--- src/rtl/hilo_muldiv_unit_pkg.sv ---
// Shared definitions for the HI/LO multiply/divide unit: op and state
// encodings, the divide iteration count and the divide-by-zero quotient.
package hilo_muldiv_unit_pkg;

  typedef enum logic [2:0] {
    OP_MULT  = 3'b000,
    OP_MULTU = 3'b001,
    OP_DIV   = 3'b010,
    OP_DIVU  = 3'b011,
    OP_MTHI  = 3'b100,
    OP_MTLO  = 3'b101,
    OP_MADD  = 3'b110,
    OP_MSUB  = 3'b111
  } op_e;

  typedef enum logic [1:0] {
    ST_IDLE = 2'd0,
    ST_MUL  = 2'd1,
    ST_DIV  = 2'd2,
    ST_FIX  = 2'd3
  } state_e;

  localparam int          DIV_CYCLES = 32;
  localparam logic [31:0] DIV0_QUOT  = 32'hFFFF_FFFF;

  // Signed ops are everything except the two unsigned forms.
  function automatic logic op_is_signed(input op_e op);
    return (op != OP_MULTU) && (op != OP_DIVU);
  endfunction

endpackage

--- src/rtl/hilo_muldiv_unit_if.sv ---
// Issue/result bundle between the EX stage and the HI/LO unit.
interface hilo_muldiv_unit_if;
  import hilo_muldiv_unit_pkg::*;

  logic        start;
  op_e         op;
  logic [31:0] a;
  logic [31:0] b;
  logic        busy;
  logic        done;
  logic [31:0] hi;
  logic [31:0] lo;

  modport master (output start, op, a, b, input busy, done, hi, lo);
  modport slave  (input start, op, a, b, output busy, done, hi, lo);
endinterface

--- src/rtl/hilo_muldiv_unit_div_iter_unit.sv ---
// Unsigned restoring divider datapath: one quotient bit per step strobe.
// Operands arrive already made non-negative by the owner FSM.
module div_iter_unit #(
  parameter int W = 32
) (
  input  logic         clk_i,
  input  logic         rst_i,
  input  logic         load_i,
  input  logic         step_i,
  input  logic [W-1:0] dividend_i,
  input  logic [W-1:0] divisor_i,
  output logic [W-1:0] quot_o,
  output logic [W-1:0] rem_o
);

  logic [W-1:0] rem_q, rem_d;
  logic [W-1:0] quot_q, quot_d;
  logic [W-1:0] dvsr_q, dvsr_d;
  logic [W:0]   shifted;
  logic [W:0]   trial;

  // Shift the next dividend bit into the remainder and trial-subtract;
  // keep the difference only when it did not borrow.
  always_comb begin
    rem_d   = rem_q;
    quot_d  = quot_q;
    dvsr_d  = dvsr_q;
    shifted = {rem_q, quot_q[W-1]};
    trial   = shifted - {1'b0, dvsr_q};
    if (load_i) begin
      rem_d  = '0;
      quot_d = dividend_i;
      dvsr_d = divisor_i;
    end else if (step_i) begin
      if (!trial[W]) begin
        rem_d  = trial[W-1:0];
        quot_d = {quot_q[W-2:0], 1'b1};
      end else begin
        rem_d  = shifted[W-1:0];
        quot_d = {quot_q[W-2:0], 1'b0};
      end
    end
  end

  // Datapath registers.
  always_ff @(posedge clk_i or posedge rst_i) begin
    if (rst_i) begin
      rem_q  <= '0;
      quot_q <= '0;
      dvsr_q <= '0;
    end else begin
      rem_q  <= rem_d;
      quot_q <= quot_d;
      dvsr_q <= dvsr_d;
    end
  end

  assign quot_o = quot_q;
  assign rem_o  = rem_q;

endmodule

--- src/rtl/hilo_muldiv_unit.sv ---
// HI/LO owner for the EX stage: single-cycle multiply family, 33-cycle
// restoring divide, and direct MTHI/MTLO writes. Hi/Lo feed the writeback
// mux straight from their flops.
module hilo_muldiv_unit
  import hilo_muldiv_unit_pkg::*;
#(
  parameter int DIV_ITERS = DIV_CYCLES
) (
  input  logic                clk_i,
  input  logic                rst_i,
  hilo_muldiv_unit_if.slave   bus_io
);

  localparam int CNT_W = $clog2(DIV_ITERS + 1);

  state_e             state_q, state_d;
  op_e                op_q, op_d;
  logic [31:0]        a_q, a_d;
  logic [31:0]        b_q, b_d;
  logic [31:0]        hi_q, hi_d;
  logic [31:0]        lo_q, lo_d;
  logic               done_q, done_d;
  logic [CNT_W-1:0]   cnt_q, cnt_d;
  logic               a_neg_q, a_neg_d;   // dividend negative (signed only)
  logic               q_neg_q, q_neg_d;   // operand signs differ (signed only)
  logic               b_zero_q, b_zero_d;

  logic               div_load, div_step;
  logic [31:0]        a_abs, b_abs;
  logic [31:0]        quot, rem;
  logic               in_sgn, mul_sgn;
  logic signed [65:0] prod_full;
  logic [63:0]        prod;

  // Divider sees magnitudes; signs are restored in FIX.
  assign in_sgn = op_is_signed(bus_io.op);
  assign a_abs  = (in_sgn && bus_io.a[31]) ? -bus_io.a : bus_io.a;
  assign b_abs  = (in_sgn && bus_io.b[31]) ? -bus_io.b : bus_io.b;

  // 33x33 signed multiply covers both signed and unsigned forms by
  // choosing the extension bit; only the low 64 bits are architectural.
  assign mul_sgn   = (op_q != OP_MULTU);
  assign prod_full = $signed({mul_sgn & a_q[31], a_q}) * $signed({mul_sgn & b_q[31], b_q});
  assign prod      = prod_full[63:0];

  div_iter_unit #(.W(32)) u_div (
    .clk_i      (clk_i),
    .rst_i      (rst_i),
    .load_i     (div_load),
    .step_i     (div_step),
    .dividend_i (a_abs),
    .divisor_i  (b_abs),
    .quot_o     (quot),
    .rem_o      (rem)
  );

  // Next-state and HI/LO write decisions.
  always_comb begin
    state_d  = state_q;
    op_d     = op_q;
    a_d      = a_q;
    b_d      = b_q;
    hi_d     = hi_q;
    lo_d     = lo_q;
    done_d   = 1'b0;
    cnt_d    = cnt_q;
    a_neg_d  = a_neg_q;
    q_neg_d  = q_neg_q;
    b_zero_d = b_zero_q;
    div_load = 1'b0;
    div_step = 1'b0;
    case (state_q)
      ST_IDLE: begin
        if (bus_io.start) begin
          case (bus_io.op)
            OP_MTHI: begin
              hi_d   = bus_io.a;
              done_d = 1'b1;
            end
            OP_MTLO: begin
              lo_d   = bus_io.a;
              done_d = 1'b1;
            end
            OP_DIV, OP_DIVU: begin
              op_d     = bus_io.op;
              a_d      = bus_io.a;
              a_neg_d  = in_sgn & bus_io.a[31];
              q_neg_d  = in_sgn & (bus_io.a[31] ^ bus_io.b[31]);
              b_zero_d = (bus_io.b == 32'd0);
              cnt_d    = '0;
              div_load = 1'b1;
              state_d  = ST_DIV;
            end
            default: begin
              op_d    = bus_io.op;
              a_d     = bus_io.a;
              b_d     = bus_io.b;
              state_d = ST_MUL;
            end
          endcase
        end
      end
      ST_MUL: begin
        case (op_q)
          OP_MADD: {hi_d, lo_d} = {hi_q, lo_q} + prod;
          OP_MSUB: {hi_d, lo_d} = {hi_q, lo_q} - prod;
          default: {hi_d, lo_d} = prod;
        endcase
        done_d  = 1'b1;
        state_d = ST_IDLE;
      end
      ST_DIV: begin
        div_step = 1'b1;
        cnt_d    = cnt_q + 1'b1;
        if (cnt_q == CNT_W'(DIV_ITERS - 1)) state_d = ST_FIX;
      end
      ST_FIX: begin
        if (b_zero_q) begin
          lo_d = DIV0_QUOT;
          hi_d = a_q;
        end else begin
          lo_d = q_neg_q ? -quot : quot;
          hi_d = a_neg_q ? -rem : rem;
        end
        done_d  = 1'b1;
        state_d = ST_IDLE;
      end
      default: state_d = ST_IDLE;
    endcase
  end

  // Control and architectural state; reset aborts any op in flight.
  always_ff @(posedge clk_i or posedge rst_i) begin
    if (rst_i) begin
      state_q  <= ST_IDLE;
      op_q     <= OP_MULT;
      a_q      <= '0;
      b_q      <= '0;
      hi_q     <= '0;
      lo_q     <= '0;
      done_q   <= 1'b0;
      cnt_q    <= '0;
      a_neg_q  <= 1'b0;
      q_neg_q  <= 1'b0;
      b_zero_q <= 1'b0;
    end else begin
      state_q  <= state_d;
      op_q     <= op_d;
      a_q      <= a_d;
      b_q      <= b_d;
      hi_q     <= hi_d;
      lo_q     <= lo_d;
      done_q   <= done_d;
      cnt_q    <= cnt_d;
      a_neg_q  <= a_neg_d;
      q_neg_q  <= q_neg_d;
      b_zero_q <= b_zero_d;
    end
  end

  assign bus_io.busy = (state_q != ST_IDLE);
  assign bus_io.done = done_q;
  assign bus_io.hi   = hi_q;
  assign bus_io.lo   = lo_q;

endmodule

--- src/flat_wrapper.sv ---
// flat-port wrapper written by rule: the top's interface ports become plain ports
module hilo_muldiv_unit_flat import hilo_muldiv_unit_pkg::*;
#(
  parameter int DIV_ITERS = DIV_CYCLES
)
  (clk_i, rst_i, bus_io_start, bus_io_op, bus_io_a, bus_io_b, bus_io_busy, bus_io_done, bus_io_hi, bus_io_lo);
  hilo_muldiv_unit_if bus_io_i ();
  input  logic clk_i;
  input  logic rst_i;
  input wire logic [$bits(bus_io_i.start)-1:0] bus_io_start;
  input wire logic [$bits(bus_io_i.op)-1:0] bus_io_op;
  input wire logic [$bits(bus_io_i.a)-1:0] bus_io_a;
  input wire logic [$bits(bus_io_i.b)-1:0] bus_io_b;
  output wire logic [$bits(bus_io_i.busy)-1:0] bus_io_busy;
  output wire logic [$bits(bus_io_i.done)-1:0] bus_io_done;
  output wire logic [$bits(bus_io_i.hi)-1:0] bus_io_hi;
  output wire logic [$bits(bus_io_i.lo)-1:0] bus_io_lo;
  assign bus_io_i.start = bus_io_start;
  assign bus_io_i.op = bus_io_op;
  assign bus_io_i.a = bus_io_a;
  assign bus_io_i.b = bus_io_b;
  assign bus_io_busy = bus_io_i.busy;
  assign bus_io_done = bus_io_i.done;
  assign bus_io_hi = bus_io_i.hi;
  assign bus_io_lo = bus_io_i.lo;
  hilo_muldiv_unit #(.DIV_ITERS(DIV_ITERS)) u_core (.clk_i(clk_i), .rst_i(rst_i), .bus_io(bus_io_i));
endmodule
--- config.mk ---
export PLATFORM = asap7
export DESIGN_NAME = hilo_muldiv_unit_flat
export DESIGN_NICKNAME = d
export VERILOG_FILES = /design/src/rtl/hilo_muldiv_unit_pkg.sv /design/src/rtl/hilo_muldiv_unit_if.sv /design/src/rtl/hilo_muldiv_unit_div_iter_unit.sv /design/src/rtl/hilo_muldiv_unit.sv /design/src/flat_wrapper.sv
export SDC_FILE = /design/constraint.sdc
export NUM_CORES = 2
export LEC_CHECK = 0
export BUFFER_PORTS_ARGS = -buffer_cell BUFx2_ASAP7_75t_R
export CAP_MARGIN = 5
export CORE_MARGIN = 1
export CORE_UTILIZATION = 55
export CORNER = WC
export DETAILED_ROUTE_END_ITERATION = 8
export MAX_ROUTING_LAYER = M5
export PLACE_DENSITY_LB_ADDON = 0.08
export SLEW_MARGIN = 5
export SYNTH_ARGS = -nofsm -noshare
export SYNTH_HDL_FRONTEND = slang
export SYNTH_HIERARCHICAL = 1
export SYNTH_MINIMUM_KEEP_SIZE = 0
export SYNTH_SLANG_ARGS = --single-unit
--- constraint.sdc ---
# times in ps, capacitances in fF
create_clock -name clk_i -period 2570 [get_ports clk_i]
set_clock_uncertainty 10 [all_clocks]
set_input_delay 128.5 -clock clk_i [delete_from_list [all_inputs] [get_ports clk_i]]
set_output_delay 128.5 -clock clk_i [all_outputs]
set_load 2 [all_outputs]
-- Yosys cells after proc, flatten, opt, wreduce, memory -nomap -nowiden
Index checks and enable logic that the tools add are counted.
- flip-flop bits (word level): 239
- input port bits: 70
- output and inout bits: 66
- logic and storage cells: 103
- add/subtract/negate cells: 8
- multiply operators: 1
- equal/unequal tests: 19
- mux-type cells: 34
- bitwise logic cells: 7
- reduce and logical (&&, ||, !) cells: 20
- operators with widths (kind ; number):
    $mux 32 ; 15
    $pmux 32 s3 ; 2
    $neg 32->32 ; 4
    $pmux 32 s2 ; 2
    $add 64x64->64 ; 1
    $mul 33x33->64 ; 1
    $sub 64x64->64 ; 1
    $sub 33x32->33 ; 1
    $logic_not 32->1 ; 1
    $reduce_and 3->1 ; 7
    $eq 3x3->1 const B ; 4
    $mux 6 ; 2
    $pmux 6 s2 ; 1
    $ne 2x2->1 const B ; 5
    $mux 1 ; 7
    $add 6x1->6 const B ; 1
    $eq 3x2->1 const B ; 2
    $eq 6x5->1 const B ; 1
    $ne 3x1->1 const B ; 2
    $pmux 2 s3 ; 1
    $reduce_bool 2->1 ; 3
    $reduce_or 2->1 ; 3
    $and 1x1->1 ; 4
    $eq 2x2->1 const B ; 2
    other kinds (12) ; 16

-- Depth between registers and ports, before layout
- depth after elaboration: 6
- mapped depth: 46
- depth with buffers taken out: 40

-- Modules after synthesis
Netlist, hierarchy kept.
- by module, submodules not included (module ; instances ; cells an instance ; area an instance (um^2)):
    hilo_muldiv_unit ; 1 ; 8059 ; 862.728
    div_iter_unit ; 1 ; 851 ; 114.278

-- Worst setup path before layout
OpenSTA, ideal clock, no wires.
- path type: register to register
- start: register u_core.op_q[0]
- end: register u_core.hi_q[26] (netlist: u_core/bus_io.hi[26])
- data arrival time: 2255.7 ps
- path slack: 293.1 ps
- cell stages (with the launch flop): 42
- path buffers: 6
- clock period less this slack: 2276.9 ps
- cells stage by stage: DFFASRHQNx1 > BUFx2 > INVx1 > BUFx2 > NAND3x1 > BUFx2 > BUFx2 > AND3x1 > BUFx2 > FAx1 > XNOR2x2 > XNOR2x2 > AND3x1 > AOI21x1 > XNOR2x2 > INVx1 > FAx1 > INVx1 > [6 not listed] > AND2x2 > INVx1 > OR2x2 > OR2x2 > AO21x1 > AO21x1 > OA211x2 > XNOR2x2 > XNOR2x2 > OR3x1 > AND2x2 > OA211x2 > OAI21x1 > OA211x2 > XNOR2x2 > AO21x1 > OA211x2 > BUFx2
- cells in the longest elaborated chain, start to end: 6
- elaborated cells on any way between the ends: 10
- those cells by class: 2 x add/sub; 1 x mul; 3 x eq/ne; 2 x mux; 2 x bitwise
- ends and longest elaborated chain (element ; RTL line ; text):
    from (decl) ; hilo_muldiv_unit.sv:17 ; op_e op_q, op_d;
    from (signal assigned) ; hilo_muldiv_unit.sv:148 ; op_q <= op_d;
    $ne 3x1->1 ; hilo_muldiv_unit.sv:42 ; assign mul_sgn = (op_q != OP_MULTU);
    $and 1x1->1 ; hilo_muldiv_unit.sv:43 ; assign prod_full = $signed({mul_sgn & a_q[31], a_q}) * $signed({mul_sgn & b_q[31], b_q});
    $mul 33x33->64 ; hilo_muldiv_unit.sv:43 ;
    $sub 64x64->64 / $add 64x64->64 (equally long branches) ; hilo_muldiv_unit.sv:106, hilo_muldiv_unit.sv:105 ;
    $pmux 32 s2 * ; hilo_muldiv_unit.sv:104 ; case (op_q)
    $pmux 32 s3 * ; hilo_muldiv_unit.sv:72 ; case (state_q)
    to (signal assigned) ; hilo_muldiv_unit.sv:151 ; hi_q <= hi_d;
    to (decl) ; hilo_muldiv_unit.sv:20 ; logic [31:0] hi_q, hi_d;
Every way passes the cells marked *; elsewhere a longest branch is shown, timed or not.
A chain may end at the register's enable or synchronous reset.

-- Final worst setup path
- start: register u_core.op_q[0]
- end: register u_core.hi_q[25] (netlist: u_core/bus_io.hi[25])
The elaborated chain is that of the path after synthesis.

==> impl_metrics.json <==
{
  "synth.area.top_cells": "FAx1 (21%), NOR2x1 (10%), INVx1 (9.5%)",
  "root_buffer": "BUFx8",
  "gr-total-overflow": 0,
  "status": "finished with violations",
  "synth_compound_area_share_pct": 16.9,
  "die-area_mm2": 0.00195,
  "cpMostUsedCell": "FAx1",
  "crit_type": "flip-flop to flip-flop",
  "path_max_fanout": 34,
  "rsz0062_at_grt": "false",
  "wirelength_mm": 28.8,
  "nNetsFinal": 10090,
  "postCtsHoldBufs": 0,
  "drcViolationCount": 0,
  "n_antenna_cell": 0,
  "synth.avg_cell_area_um2": 0.110,
  "postCtsSetupRepairBufs": 0,
  "layout_min_cycle_time_ps": 2411,
  "worst_slew_pin_slew_ps": 338,
  "ys_ff_latch": 239,
  "maxSlewViolCount": 4,
  "vias": 76385,
  "synthSimpleGateAreaFrac_pct": 24.8,
  "detail_route.wl_per_cell_um": 3.07,
  "crit_arrival_ps": 2499,
  "hold_viol": 0,
  "htreeDepth": 1,
  "yosysTopAreaCellShare_pct": 21.4,
  "reg2reg_depth": 38,
  "drive_above_1_share_pct": 27.1,
  "die_w_um": 44.1,
  "numCtsBuffers": 19,
  "grt_pass1_vias": 68381,
  "ys_warn_count": 34,
  "setup_tns_ps": 0,
  "slew_headroom_pct": -5.57,
  "cap_viol_max_count": 0,
  "clk_pin_slew_worst_paths_ps": 26,
  "seq_area_frac_synth_pct": 9.27,
  "grt_max_degree": 93,
  "detail_route.iter0.violations": 2124,
  "hold_class": "input pin to async pin",
  "max_freq_mhz": 415,
  "post_drt_via_cell_ratio": 8.13,
  "violations": "slew limit",
  "area_growth_pct": 1.97,
  "cts_max_path_buffers": 3,
  "grt_pass1_wl_mm": 42.2,
  "cts-resized-gates": 0,
  "ff2ff_setup_slack_ps": 159,
  "start_util_pct": 55.4,
  "critPathRequiredTime_ps": 2658,
  "clock_sink_count": 239,
  "port_buffers": 135,
  "ios": 136,
  "synth_top_cell_by_area": "FAx1",
  "gp_congestion": 0.764,
  "crit_path_end_kind": "flip-flop",
  "synth_xor_area_share_pct": 11.6,
  "synth_cells": 8910,
  "num_rows": 155,
  "grt_usage_pct": 22.8,
  "crit_path_top_delay_cell": "FAx1",
  "hpwl_mm": 23.7,
  "max_stage_delay_ps": 164,
  "startpoint_type": "flip-flop",
  "drt-pass1-iter-count": 4,
  "synthAdderAreaFrac_pct": 24.2,
  "rr_endpoint": "u_core/bus_io.hi[25]$_DFFE_PP0P_",
  "ant_nets": 0,
  "synth_comb_area_leader": "simple AND/OR/NAND/NOR gates",
  "synthDistinctLibCells": 51,
  "insertion_delay_ps": 141,
  "core_area_mm2": 0.00176,
  "setup_viol": 0,
  "timing.rr.start": "u_core/op_q[0]$_DFFE_PP0P_",
  "die_h_um": 44.1,
  "tritoncts": "built",
  "netlist_area_um2": 977,
  "timing.final.crit_share_pct": 93.8
}
==> cells in the final DEF (no fill, tap or decap), drive strengths merged, types with 4 or more instances in the layout <==
cell	instances
NOR3	15
AO211	24
DFFASRHQN	239
AO32	28
NOR2	1132
AOI22	13
NAND3	18
AO21	372
OA33	5
INV	2138
OA21	372
AND5	13
AOI221	9
OA31	32
MAJ	206
BUF	328
AO221	88
XNOR2	497
NAND2	466
OR5	21
AO22	17
OR4	43
TIEHI	239
OR2	254
OR3	228
OA22	21
XOR2	212
FA	1026
OAI22	4
AND3	205
AND2	243
AND4	65
AO222	8
AOI211	22
AOI21	111
OA211	163
AO31	22
OAI21	104
==> area by class of cell <==
| class | count | area (µm²) |
|---|---|---|
| fillers | 10176 | 766 |
| tie cells | 239 | 10.5 |
| clock buffers | 21 | 5.93 |
| well taps | 388 | 11.3 |
| multi-input cells | 6061 | 757 |
| inverters | 2127 | 93.5 |
| clock inverters | 13 | 1.74 |
| flip-flops and latches | 239 | 90.6 |
| repair buffers | 307 | 25.7 |
==> cell usage after synthesis, drive strengths merged <==
cell type  number
OA33            5
OAI21         104
XOR2          212
AOI211         22
AND4           65
TIEHI           2
AO22           17
AND2          243
INV          2127
OA31           32
AO211          24
NAND2         466
FA           1026
AO32           28
NAND3          18
AO222           8
DFFASRHQN     239
AND3          205
AO31           22
OA222           1
OR3           228
AOI221          9
AND5           13
NOR2         1132
AOI22          13
OAI22           4
OR4            43
OA211         163
AOI21         111
OA221           1
OA21          372
NOR3           15
XNOR2         497
OA22           21
AO21          372
AO221          88
MAJ           206
BUF           481
OR2           254
OR5            21
==> per-stage QoR <==
step / instances / hold slack, ps / worst slack, ps / area [µm²] / utilization, %
2_1_floorplan: 9147 / 78.4 / 293 / 987 / -
3_3_place_gp: 9360 / 81.6 / 220 / 988 / 56.1
3_5_place_dp: 9360 / 81.6 / 205 / 988 / 56.1
4_1_cts: 9394 / 6.85 / 199 / 996 / 56.5
5_1_grt: 9395 / 7.10 / 85.6 / 996 / 56.5
6_report: 9395 / 16.8 / 159 / 996 / 56.5
==> sequential cells by signal, summed over array words and instances (netlist names), 2 cells and up <==
name and cells:
u_core/u_div/dvsr_q 32, u_core/u_div/rem_o 32, u_core/b_q 32, u_core/bus_io.lo 32, u_core/op_q 3, u_core/cnt_q 6, u_core/u_div/quot_o 32, u_core/a_q 32
u_core/state_q 2, u_core/bus_io.hi 32
==> layer usage <==
layer  part of all wire, %  routed length (µm)  vias to the layer above  track usage (%)
M1                       -                   -                    25042                -
M2                      34                9780                    44501             42.4
M3                      51               14700                     6452             37.4
M4                      14                4000                      390             3.90
M5                     1.4                 393                        0             1.35
M6                       0                   0                        0                -
M7                       0                   0                        -                -
==> kinds of logic (layout without fill, tap and decap cells) <==
group	after synthesis	after routing
XOR/XNOR	709	709
buffers and inverters	2608	2468
AO/OA/AOI/OAI	1417	1417
flip-flops	239	239
AND/OR/NAND/NOR	2703	2703
adder cells (fa/ha/maj)	1232	1232
other	2	239
==> critical path: cells and delay by family (launching register included) <==
kind / cells / cell delay, ps
AND/OR/NAND/NOR: 13 / 651
XOR/XNOR: 4 / 300
adder cells (fa/ha/maj): 7 / 611
flip-flops: 1 / 157
buffers and inverters: 8 / 357
AO/OA/AOI/OAI: 6 / 248
==> worst max path at each step <==
stage | startpoint | to | slack, ps | cells past startpoint
2_1_floorplan | u_core/op_q[0]$_DFFE_PP0P_ | u_core/bus_io.hi[26]$_DFFE_PP0P_ | 293 | 41
3_3_place_gp | u_core/op_q[0]$_DFFE_PP0P_ | u_core/bus_io.hi[25]$_DFFE_PP0P_ | 220 | 38
3_5_place_dp | u_core/op_q[0]$_DFFE_PP0P_ | u_core/bus_io.hi[25]$_DFFE_PP0P_ | 205 | 38
4_1_cts | u_core/op_q[0]$_DFFE_PP0P_ | u_core/bus_io.hi[25]$_DFFE_PP0P_ | 199 | 38
5_1_grt | u_core/op_q[0]$_DFFE_PP0P_ | u_core/bus_io.hi[25]$_DFFE_PP0P_ | 86 | 38
6_report | u_core/op_q[0]$_DFFE_PP0P_ | u_core/bus_io.hi[25]$_DFFE_PP0P_ | 159 | 38
Power is not shown: default switching activity piles up to over one toggle a cycle in this logic, so the estimate is an artifact.
